### config.mk
export PLATFORM = ihp-sg13g2
export DESIGN_NAME = mul_issue_ctrl
export DESIGN_NICKNAME = d
export VERILOG_FILES = /design/src/rtl/mul_issue_ctrl.sv
export SDC_FILE = /design/constraint.sdc
export NUM_CORES = 1
export LEC_CHECK = 0
export ABC_AREA = 1
export BUFFER_PORTS_ARGS = -buffer_cell sg13g2_buf_2
export CELL_PAD_IN_SITES_DETAIL_PLACEMENT = 0
export CELL_PAD_IN_SITES_GLOBAL_PLACEMENT = 2
export CORE_ASPECT_RATIO = 2
export CORE_UTILIZATION = 29
export CTS_CLUSTER_DIAMETER = 60
export DETAILED_ROUTE_END_ITERATION = 10
export HOLD_SLACK_MARGIN = 0.06
export PLACE_DENSITY = 0.78
export SLEW_MARGIN = 20
export SYNTH_ARGS = -nofsm -noshare
export SYNTH_HDL_FRONTEND = slang
export SYNTH_SLANG_ARGS = --single-unit
### constraint.sdc
create_clock -name clk -period 0.9 [get_ports clk]
set_input_delay 0.09 -clock clk [delete_from_list [all_inputs] [get_ports clk]]
set_output_delay 0.09 -clock clk [all_outputs]
set_load 0.03 [all_outputs]
### src/rtl/mul_issue_ctrl.sv
// Issue controller for the 8x8 signed Booth multiplier: accepts operand pairs, pulses
// mul_bgn, waits for the mul_stop rising edge (or a watchdog expiry) and returns the product.
module mul_issue_ctrl #(
  parameter int TIMEOUT_CYC = 64
) (
  input  logic        clk,
  input  logic        rst_b,
  input  logic        in_valid,
  output logic        in_ready,
  input  logic [7:0]  in_a,
  input  logic [7:0]  in_b,
  input  logic [3:0]  in_tag,
  output logic        mul_bgn,
  output logic [7:0]  mul_ibusa,
  output logic [7:0]  mul_ibusb,
  input  logic        mul_stop,
  input  logic [15:0] mul_obus,
  output logic        out_valid,
  input  logic        out_ready,
  output logic [15:0] out_prod,
  output logic [3:0]  out_tag,
  output logic        out_err,
  output logic        busy,
  output logic [1:0]  fsm_state
);

  // Handshake rule for both ports: a transfer happens on a rising edge where valid and
  // ready are both high; once raised, out_valid and its payload hold until that edge.

  typedef enum logic [1:0] {
    S_IDLE  = 2'd0,
    S_START = 2'd1,
    S_WAIT  = 2'd2,
    S_DONE  = 2'd3
  } state_t;

  localparam logic [7:0] WDOG_LAST = 8'(TIMEOUT_CYC - 1);

  state_t     state;
  logic       stop_d;
  logic [7:0] wdog;
  logic       stop_rise;

  // Only a fresh edge counts, so a stop level left high by a previous run is ignored.
  assign stop_rise = mul_stop & ~stop_d;

  assign in_ready  = (state == S_IDLE);
  assign busy      = (state != S_IDLE);
  assign fsm_state = state;

  always_ff @(posedge clk or negedge rst_b) begin
    if (!rst_b) begin
      state     <= S_IDLE;
      stop_d    <= 1'b0;
      wdog      <= 8'd0;
      mul_bgn   <= 1'b0;
      mul_ibusa <= 8'h00;
      mul_ibusb <= 8'h00;
      out_valid <= 1'b0;
      out_prod  <= 16'h0000;
      out_tag   <= 4'h0;
      out_err   <= 1'b0;
    end else begin
      stop_d <= mul_stop;
      case (state)
        S_IDLE: begin
          if (in_valid) begin
            mul_ibusa <= in_a;
            mul_ibusb <= in_b;
            out_tag   <= in_tag;
            if (in_a == 8'h00 || in_b == 8'h00) begin
              out_prod  <= 16'h0000;
              out_err   <= 1'b0;
              out_valid <= 1'b1;
              state     <= S_DONE;
            end else begin
              mul_bgn <= 1'b1;
              state   <= S_START;
            end
          end
        end
        S_START: begin
          mul_bgn <= 1'b0;
          wdog    <= 8'd0;
          state   <= S_WAIT;
        end
        S_WAIT: begin
          wdog <= wdog + 8'd1;
          // Completion has priority over a watchdog expiry in the same cycle.
          if (stop_rise) begin
            out_prod  <= mul_obus;
            out_err   <= 1'b0;
            out_valid <= 1'b1;
            state     <= S_DONE;
          end else if (wdog == WDOG_LAST) begin
            out_prod  <= 16'h0000;
            out_err   <= 1'b1;
            out_valid <= 1'b1;
            state     <= S_DONE;
          end
        end
        S_DONE: begin
          if (out_ready) begin
            out_valid <= 1'b0;
            state     <= S_IDLE;
          end
        end
        default: state <= S_IDLE;
      endcase
    end
  end

endmodule

Word level (Yosys, flattened, before mapping)
Cells that the tools add are included.
{"block": "word_totals", "register_bits": 50, "wordCells": 61, "input_bits": 41, "output_inout_bits": 43}
{"block": "op_classes", "n_bitwise": 2, "mux": 25, "reduce_logical": 14, "n_eq_ne": 9, "n_addsub": 1}
{"operator": "16-bit two-way mux", "n": 4}
{"operator": "16-bit one-hot mux with 2 select lines", "n": 1}
{"operator": "8-bit logical NOT", "n": 2}
{"operator": "8-bit one-hot mux with 2 select lines", "n": 1}
{"operator": "1-bit two-way mux", "n": 10}
{"operator": "2-bit two-way mux", "n": 5}
{"operator": "8-bit by 1-bit adder with 8-bit output, second input constant", "n": 1}
{"operator": "8-bit by 6-bit equality test with 1-bit output, second input constant", "n": 1}
{"operator": "2-bit one-hot mux with 4 select lines", "n": 1}
{"operator": "2-bit nonzero test", "n": 4}
{"operator": "2-bit != test, second input constant", "n": 3}
{"operator": "3-bit AND reduction", "n": 2}
{"operator": "5-bit AND reduction", "n": 1}
{"operator": "2-bit equality test, second input constant", "n": 2}
{"operator": "1-bit one-hot mux with 2 select lines", "n": 2}
{"operator": "4-bit AND reduction", "n": 1}
{"operator": "3-bit != test, second input constant", "n": 1}
{"operator": "1-bit one-hot mux with 3 select lines", "n": 1}
{"operator": "3-bit nonzero test", "n": 1}
{"operator": "2-bit by 1-bit equality test with 1-bit output, second input constant", "n": 1}
{"operator": "2-bit logical NOT", "n": 1}
{"operator": "2-bit by 1-bit != test with 1-bit output, second input constant", "n": 1}
{"operator": "2-bit AND reduction", "n": 1}
{"operator": "1-bit bitwise AND", "n": 1}
{"operator": "2 further kinds", "n": 2}

Logic depth before layout (Yosys ltp)
Gate-level depths: netlist of run 1.
{"block": "depth", "depth_word": 5, "ltp_mapped": 11}

Worst setup path after synthesis of run 1
Ideal clock, no wire load.
{"block": "synth_path", "path_kind": "register -> register", "startpoint": "register state[0], in the netlist fsm_state[0]", "endpoint": "register out_prod[10]", "stages_incl_launch_ff": 9, "n_path_buf": 1, "arrival_time_ns": 1.113, "slack_ns": -0.329, "required_time_ns": 0.783, "cell_sequence": "dfrbpq_1 > nor2_1 > nand2b_1 > nand2_2 > nor2_2 > nand2_2 > buf_8 > nand2_2 > nand2_2"}
{"block": "synth_between", "elab_chain_len": 3, "word_cells_on_any_way": 8, "cone_classes": "eq/ne: 4; mux: 1; reduce/logical: 3"}
{"element": "from (decl)", "line_no": "39", "source": "state_t state;"}
{"element": "from (signal assigned)", "line_no": "53", "source": "state <= S_IDLE;"}
{"element": "from (signal assigned)", "line_no": "75", "source": "state <= S_DONE;"}
{"element": "from (signal assigned)", "line_no": "78", "source": "state <= S_START;"}
{"element": "2-bit logical NOT (*)"}
{"element": "via in_ready", "line_no": "9", "source": "output logic in_ready,"}
{"element": "2-bit by 1-bit != test with 1-bit output (no source line), or another cell as far along"}
{"element": "4-bit AND reduction (no source line)"}
{"element": "to (signal assigned)", "line_no": "91", "source": "out_prod <= mul_obus;"}
{"element": "to (decl)", "line_no": "20", "source": "output logic [15:0] out_prod,"}
The timed path passes the listed nets; every way through them passes the cells marked *.
A chain may end at the register's enable or synchronous reset.

Worst setup path after layout of run 1
{"block": "layout_path", "startpoint": "register wdog[2]", "endpoint": "register out_err"}
{"block": "layout_between", "elab_chain_len": 3}
{"element": "from (decl)", "line_no": "41", "source": "logic [7:0] wdog;"}
{"element": "from (signal assigned)", "line_no": "88", "source": "wdog <= wdog + 8'd1;"}
{"element": "8-bit by 6-bit equality test with 1-bit output", "line_no": "95", "source": "end else if (wdog == WDOG_LAST) begin"}
{"element": "3-bit != test (no source line)"}
{"element": "4-bit AND reduction (no source line)"}
{"element": "to (signal assigned)", "line_no": "73", "source": "out_err <= 1'b0;"}
{"element": "to (signal assigned)", "line_no": "92", "source": "out_err <= 1'b0;"}
{"element": "to (signal assigned)", "line_no": "97", "source": "out_err <= 1'b1;"}
{"element": "to (decl)", "line_no": "22", "source": "output logic out_err,"}
Every way passes these cells.

==> results by group, run 1 <==
Outcome
  – Status: finished, violations left
  – Failing checks: setup timing

Min path
  – Hold crit path type: input port to flop
  – Worst Hold Launch: mul_obus[5]
  – Hold Path Stages: 3
  – Hold Path Sink: out_prod[5]$_DFFE_PN0P_

Floorplanning
  – Die area: about 24,000 um^2
  – Core area: 13,400 um^2
  – Core Rows: 43
  – I/O pin total: 84
  – Die height: 201 um
  – Initial core utilization: 0.297
  – DIE WIDTH: between 100 and 150 um
  – Taps Inserted: 0

Routing
  – Residual DRC count: 0
  – DR WL/cell: between 20 and 25 um
  – Vias/cell: ~4.9
  – Via count: between 1.5k and 2k
  – WL Metal3: 3.09 mm
  – Detailed Route WL: 9.07 mm
  – Post-DRT Antenna Nets: 0
  – Drt pass-1 iters: 4
  – Metal2 wire length: between 5 and 6 mm
  – WL Metal4: 33 um
  – Number of DRC markers in iteration 0: between 80 and 90
  – Max Used Layer: Metal4

Critical path
  – Worst reg2reg path startpoint: wdog[2]$_DFFE_PN0P_
  – Internal reg-to-reg setup slack: -0.06 ns
  – Worst setup SP type: flop
  – Register-to-Register Path Depth: 10
  – Worst endpoint required time: ~0.96 ns
  – CP arrival: around 1 ns
  – CP Max Fanout: 5
  – WS Path Type: flop to flop
  – CP Capture Type: flop
  – FF-to-FF End: out_err$_DFFE_PN0P_

Global route
  – Initial antenna violation count: 0
  – Vias in the first global route: approximately 2.0k
  – First-pass GRT wire length: about 14 mm
  – Remaining Overflow, GRT: 0
  – GR Util All Layers: 0.0556
  – Pin count of the biggest net entering global routing: 9

Yosys
  – Sequential share of the synthesized area: 0.614
  – Synth Register Bits: 50
  – Mapped cell area: approximately 4000 um^2
  – Synth Warn #: 1
  – Syn nets: 252
  – Post-Synthesis Mean Instance Area: 18.9 um^2
  – Mux contribution to synthesized area: 0.0909
  – Netlist cell types: 20
  – Main combinational cell family by area after synthesis: simple AND/OR/NAND/NOR gates
  – Compound-cell area share of the yosys netlist: 0.0232
  – Simple-gate share of the synthesized area: 0.241
  – XOR/XNOR Fraction of Synth Area: 0
  – Post-Syn Instances: between 200 and 250

STA
  – Finish-stage setup viols: 21
  – Min Tclk post-route: approximately 0.96 ns
  – Max Freq: 1.04 GHz
  – Final hold violations: 0
  – Fin. max-slew vios: 0
  – Layout Skew: roughly 0.0040 ns
  – Slew margin rel.: 0.905
  – Final WS setup: -0.0613 ns
  – Worst-Margin Slew: around 0.24 ns
  – TNS Setup: -0.844 ns
  – RSZ-0062 raised after global routing: yes
  – Part of the cycle the worst path needs: 1.07
  – Pins over their fanout limit: 0

Layout
  – Area growth syn-to-layout: 42.4%
  – Multi-input logic area: 1460 um^2
  – Layout cell share with drive strength beyond 1: 0.422
  – Final #Nets: 414
  – Fillers: a little under 900
  – # diodes: 0
  – Reg area: 2450 um^2

Placement
  – Pre-CTS WS: -0.0791 ns
  – DPL Wire Length: 7.44 mm
  – Routability cong.: around 0.5
  – Buffers on Ports: slightly above 80

Power
  – Reg power frac: 0.498
  – Static Leak: roughly 0.51 uW
  – Worst IR drop on VDD: about 0.014 V
  – Switching Share: 0.297
  – Combinational share of power: 0.355
  – Switch Pwr: 2700 uW
  – PwrDens: around 1600 nW/um^2
  – Final Power: ~9100 uW
  – Clock network fraction of total power: 0.146
  – Internal power: 6380 uW

Flow run
  – Max-cap violations: 0

CTS
  – H-tree lvl count: 3
  – Worst-Skew Late Latency: roughly 0.18 ns
  – CTS tree: done
  – Root Buffer: buf_8
  – Worst-path clk slew: around 0.030 ns
  – Clk sinks: 50
  – Total CTS buffers: 9
  – Clk buf depth: 2
## Yosys cell counts
master	number	area, um^2
nor2_1	16	116
and2_1	2	18.1
inv_2	1	7.26
a22oi_1	1	10.8
buf_1	1	7.26
nand3b_1	1	12.7
nor2_2	5	54.4
a21oi_1	6	54.4
nor3_1	1	9.07
nand2_1	55	399
nand2_2	24	261
dfrbpq_1	50	2450
inv_1	11	59.9
nor2b_1	4	36.3
nand2b_1	3	27.2
o21ai_1	3	27.2
buf_2	3	27.2
nand3_1	3	27.2
buf_8	1	23.6
mux2_1	20	363
## final cells by class
type                       instances  share of cell area
clock inverter                     6             0.00575
sequential                        50               0.432
clock buffer                       9              0.0373
inverter                          12              0.0128
timing repair buffer             156               0.256
multi-input combinational        144               0.257
## worst max-delay path by stage
| stage | cells after the start | endpoint | from |
|---|---|---|---|
| finish | 10 | out_err$_DFFE_PN0P_ | wdog[2]$_DFFE_PN0P_ |
| CTS | 11 | out_prod[2]$_DFFE_PN0P_ | fsm_state[1]$_DFFE_PN0P_ |
| global route | 11 | out_prod[2]$_DFFE_PN0P_ | fsm_state[1]$_DFFE_PN0P_ |
| global placement | 7 | wdog[7]$_DFFE_PN0P_ | fsm_state[1]$_DFFE_PN0P_ |
| floorplan | 11 | out_prod[10]$_DFFE_PN0P_ | fsm_state[1]$_DFFE_PN0P_ |
| detailed placement | 10 | out_prod[2]$_DFFE_PN0P_ | wdog[2]$_DFFE_PN0P_ |
## power by group through the flow
| stage | logic (uW) | clock network (uW) | registers, uW |
|---|---|---|---|
| floorplan | 1080 | 0 | 5250 |
| global route | 3490 | 1440 | 4600 |
| finish | 3230 | 1330 | 4530 |
| global placement | 3090 | 0 | 4550 |
| detailed placement | 3110 | 0 | 4570 |
| CTS | 3170 | 1360 | 4540 |
## per-layer routing
layer   track usage  up-vias
Metal1            -     1042
Metal2        0.169      785
Metal3       0.0670       10
Metal4            0        0
Metal5            0        -
## cell usage in the layout, fill, tap and decap left out, types with 2 or more instances in the layout
| master | instances |
|---|---|
| buf_2 | 93 |
| nand2_1 | 52 |
| buf_1 | 50 |
| dfrbpq_1 | 48 |
| nand2_2 | 27 |
| mux2_1 | 20 |
| buf_8 | 15 |
| inv_1 | 14 |
| nor2_1 | 12 |
| nor2_2 | 9 |
| buf_4 | 5 |
| inv_2 | 4 |
| a21oi_1 | 4 |
| nand2b_1 | 3 |
| nand3_1 | 3 |
| o21ai_1 | 3 |
| nor2b_1 | 2 |
| and2_1 | 2 |
| nor2b_2 | 2 |
| a21oi_2 | 2 |
| dfrbpq_2 | 2 |
| dlygate4sd3_1 | 2 |
## timing repair
item | CTS | global route
hold buffers | 1 | 1
pin swaps | 1 | 1
resized for setup | 7 | 14
setup endpoints to repair | 24 | 40
endpoints found under the hold margin | 1 | 1
setup buffers | 0 | 9
## flip-flops by register name, indices dropped and copies added (netlist names)
register,count
mul_ibusa,8
out_valid,1
out_err,1
out_tag,4
out_prod,16
stop_d,1
wdog,8
mul_bgn,1
mul_ibusb,8
fsm_state,2
## cells by family (layout without fill, tap and decap cells)
logic type	after synthesis	count (layout)
AND/OR/NAND/NOR	114	114
flip-flops	50	50
multiplexers	20	20
buffers and inverters	17	183
AO/OA/AOI/OAI	10	10
## worst max-delay path, cell delays in order, from the launching register on
cell and delay (ns):
dfrbpq_1 0.19, nand2_2 0.07, nor2_2 0.09, nand2_2 0.07
nand2_2 0.03, nand2_2 0.05, nor2_2 0.07, nand2_2 0.09
buf_4 0.11, nand2_1 0.04, nand2_1 0.05
## through the flow
step | std cells | hold slack, ns | utilization | area [um^2]
2_1_floorplan | 211 | 0.122 | - | 4030
3_3_place_gp | 352 | 0.187 | 0.392 | 5260
3_5_place_dp | 352 | 0.189 | 0.392 | 5260
4_1_cts | 368 | 0.0680 | 0.414 | 5550
5_1_grt | 377 | 0.0668 | 0.424 | 5680
6_report | 377 | 0.0821 | 0.424 | 5680
Power figures use the tool's default switching activity.
==> run 2, diff against run 1 <==
==> constraint.sdc (replaced) <==
create_clock -name clk -period 0.9 [get_ports clk]
set_input_delay 0 -clock clk [delete_from_list [all_inputs] [get_ports clk]]
set_output_delay 0 -clock clk [all_outputs]
set_load 0.03 [all_outputs]
==> run 2 against run 1 <==
  * The flow still finishes with violations (setup timing)
  * Total power up 1.7%
  * First-iteration DRC count up 2.3%
  * Critical path depth unchanged
  * Combinational power up 5%
  * Setup slack better by 0.016 ns
  * Via count up 6.3%
  * Sequential cell count unchanged
  * Fmax up 1.7%
  * Critical path type unchanged
==> results by group, run 2 (same netlist as run 1, synthesis figures left out) <==
Min path
  – Hold Path Sink: mul_ibusa[2]$_DFFE_PN0P_
  – Hold crit path type: input port to flop
  – Worst Hold Launch: in_valid
  – Hold Path Stages: 4 (+1)

Floorplanning
  – I/O pin total: 84 (unchanged)
  – Core Rows: 43 (unchanged)
  – Die area: 23,700 um^2 (unchanged)
  – Taps Inserted: 0 (unchanged)
  – DIE WIDTH: 118 um (unchanged)
  – Core area: 13,400 um^2 (unchanged)
  – Die height: 201 um (unchanged)
  – Initial core utilization: 0.297 (unchanged)

Routing
  – Vias/cell: 4.86 (-0.30%)
  – Residual DRC count: 0 (unchanged)
  – Number of DRC markers in iteration 0: 90 (+2.3%)
  – DR WL/cell: 23.7 um (-1.7%)
  – Post-DRT Antenna Nets: 0 (unchanged)
  – Detailed Route WL: 9.51 mm (+4.8%)
  – Via count: 1,953 (+6.3%)
  – Drt pass-1 iters: 4 (unchanged)

Global route
  – Initial antenna violation count: 0 (unchanged)
  – Vias in the first global route: 2,098 (+7.3%)
  – Grt Metal2 use: 0.180 (+0.0103)
  – GR Util All Layers: 0.0591 (+0.00351)
  – Pin count of the biggest net entering global routing: 9 (unchanged)
  – Grt Metal3 use: 0.0707 (+0.00362)
  – First-pass GRT wire length: 14.7 mm (+7.0%)
  – Most Crowded Layer GR: Metal2
  – Metal4 usage: 0.00121 (+0.00121)
  – Remaining Overflow, GRT: 0 (unchanged)

Outcome
  – Failing checks: setup timing
  – Status: finished, violations left

Critical path
  – Crit. path cell count: 10 (unchanged)
  – Internal reg-to-reg setup slack: -0.05 ns (+0.02 ns)
  – Worst endpoint required time: 0.96 ns (about the same)
  – Worst setup SP type: flop
  – CP Max Fanout: 4 (-1)
  – Worst reg2reg path startpoint: wdog[1]$_DFFE_PN0P_
  – Crit-path slowest cell: dfrbpq_2
  – WS Path Type: flop to flop
  – CP Capture Type: flop
  – CP arrival: 1.01 ns (about the same)
  – Worst path max stage delay: 0.19 ns (about the same)
  – CP Buf/Inv Count: 1 (unchanged)
  – FF-to-FF End: out_prod[14]$_DFFE_PN0P_
  – Register-to-Register Path Depth: 10 (unchanged)
  – Worst-path cell chain: nand2_2, nor2_2, nand2_2, nand2_2, nand2_2, nor2_2, nand2_2, buf_4, nand2_2, nand2_2
  – Top cell by count, worst path: nand2_2
  – Worst path top cell family by delay: simple AND/OR/NAND/NOR gates

Layout
  – Non-filler cells, final: 402 (+6.6%)
  – # diodes: 0 (unchanged)
  – Max FFs per register: 16 (unchanged)
  – Commonest cells after routing, fill and taps aside: 94 x buf_2, 42 x nand2_2, 42 x dfrbpq_1, 39 x dlygate4sd3_1, 38 x buf_1
  – Most common cell after layout, fill and taps aside: buf_2
  – Layout cell share with drive strength beyond 1: 0.450 (+0.0285)
  – Area growth syn-to-layout: 57.1%
  – Largest Register: out_prod
  – Final #Nets: 439 (+6.0%)

STA
  – Max Freq: 1.06 GHz (+1.7%)
  – Fin. max-slew vios: 0 (unchanged)
  – Worst hold slack: 0.158 ns (+0.0760 ns)
  – Slew margin rel.: 0.943 (+0.0375)
  – Part of the cycle the worst path needs: 1.05 (-0.0180)
  – Final hold violations: 0 (unchanged)
  – RSZ-0062 raised after global routing: yes
  – Worst-Margin Slew: 0.143 ns (-0.0941 ns)
  – Final WS setup: -0.0451 ns (+0.0162 ns)
  – Finish-stage setup viols: 20 (-4.8%)
  – Pins over their fanout limit: 0 (unchanged)
  – Layout Skew: 0.00353 ns (-0.000435 ns)
  – Min Tclk post-route: 0.945 ns (-0.0162 ns)

CTS
  – Root Buffer: buf_8
  – CTS tree: done
  – H-tree lvl count: 3 (unchanged)
  – Total CTS buffers: 9 (unchanged)
  – Worst-path clk slew: 0.03 ns (about the same)
  – Clk sinks: 50 (unchanged)
  – Worst-Skew Late Latency: 0.18 ns (about the same)
  – Clk buf depth: 2 (unchanged)

Power
  – Switch Pwr: 2730 uW (+1.3%)
  – Clock network fraction of total power: 0.143 (-0.003)
  – Worst IR drop on VDD: 0.00876 V (-37%)
  – PwrDens: 1470 nW/um^2 (-7.8%)
  – Reg power frac: 0.491 (-0.007)
  – Combinational share of power: 0.366 (+0.011)
  – Static Leak: 0.493 uW (-3.5%)
  – Internal power: 6500 uW (+1.9%)
  – Switching Share: 0.296 (-0.00116)

Placement
  – Pre-CTS WS: -0.0556 ns (+0.0235 ns)
  – Routability cong.: 0.517 (+0.76%)
  – DPL Wire Length: 7.39 mm (-0.66%)
  – # placed instances: 340 (-3.4%)
  – Buffers on Ports: 83 (unchanged)

Flow run
  – Max-cap violations: 0 (unchanged)
==> run 2: cell types whose count changed in the layout (fill, tap and decap cells not counted), sizes merged <==
cell and delta:
dlygate4sd3 +37, buf -12
==> run 2: worst max-delay path by stage <==
stage	slack (ns)	end	from
after floorplan	-0.11	out_prod[10]$_DFFE_PN0P_	fsm_state[1]$_DFFE_PN0P_
after global placement	-0.04	wdog[7]$_DFFE_PN0P_	fsm_state[1]$_DFFE_PN0P_
after detailed placement	-0.06	out_prod[4]$_DFFE_PN0P_	fsm_state[1]$_DFFE_PN0P_
after CTS	-0.05	out_prod[4]$_DFFE_PN0P_	wdog[0]$_DFFE_PN0P_
after global routing	-0.12	out_prod[14]$_DFFE_PN0P_	wdog[1]$_DFFE_PN0P_
final	-0.05	out_prod[14]$_DFFE_PN0P_	wdog[1]$_DFFE_PN0P_
==> run 2: cell type report <==
| class | instances | area, um^2 |
|---|---|---|
| multi-input cells | 144 | 1520 |
| inverters | 12 | 74.4 |
| repair buffers | 181 | 1970 |
| clock buffers | 9 | 212 |
| fillers | 811 | 7150 |
| clock inverters | 6 | 32.7 |
| flip-flops and latches | 50 | 2460 |
==> run 2: timing repair <==
item,in CTS,in global routing
pin swaps,6,7
setup endpoints to repair,24,35
endpoints found under the hold margin,41,0
setup buffers,3,5
hold buffers,39,0
gates resized for setup,19,23
gates cloned,0,0
==> run 2: worst register-to-register path, stage delays in order, from the launching register on <==
cell	delay [ns]
dfrbpq_2	0.19
nand2_2	0.06
nor2_2	0.07
nand2_2	0.05
nand2_2	0.03
nand2_2	0.05
nor2_2	0.07
nand2_2	0.11
buf_4	0.12
nand2_2	0.04
nand2_2	0.04
==> run 2: metal layers <==
metal,wire length (um),share of wire,vias to the layer above
Metal5,0,0,-
Metal4,150,0.016,0
Metal3,3180,0.33,12
Metal2,6170,0.65,852
Metal1,-,-,1089
==> run 2: per-stage QoR <==
stage / TNS (ns) / area, um^2 / total power (uW) / utilization
final: -0.619 / 6270 / 9240 / 0.467
after global routing: -2.26 / 6270 / 9710 / 0.467
after CTS: -0.661 / 6160 / 9230 / 0.459
after detailed placement: -0.729 / 5180 / 7670 / 0.386
after global placement: -0.439 / 5180 / 7640 / 0.386
after floorplan: -1.26 / 4030 / 6330 / -
==> run 2: power by group through the flow <==
stage,combinational (uW),sequential [uW],clock [uW]
2_1_floorplan,1080,5250,0
3_3_place_gp,3100,4540,0
3_5_place_dp,3120,4550,0
4_1_cts,3340,4540,1350
5_1_grt,3660,4610,1440
6_report,3380,4540,1320
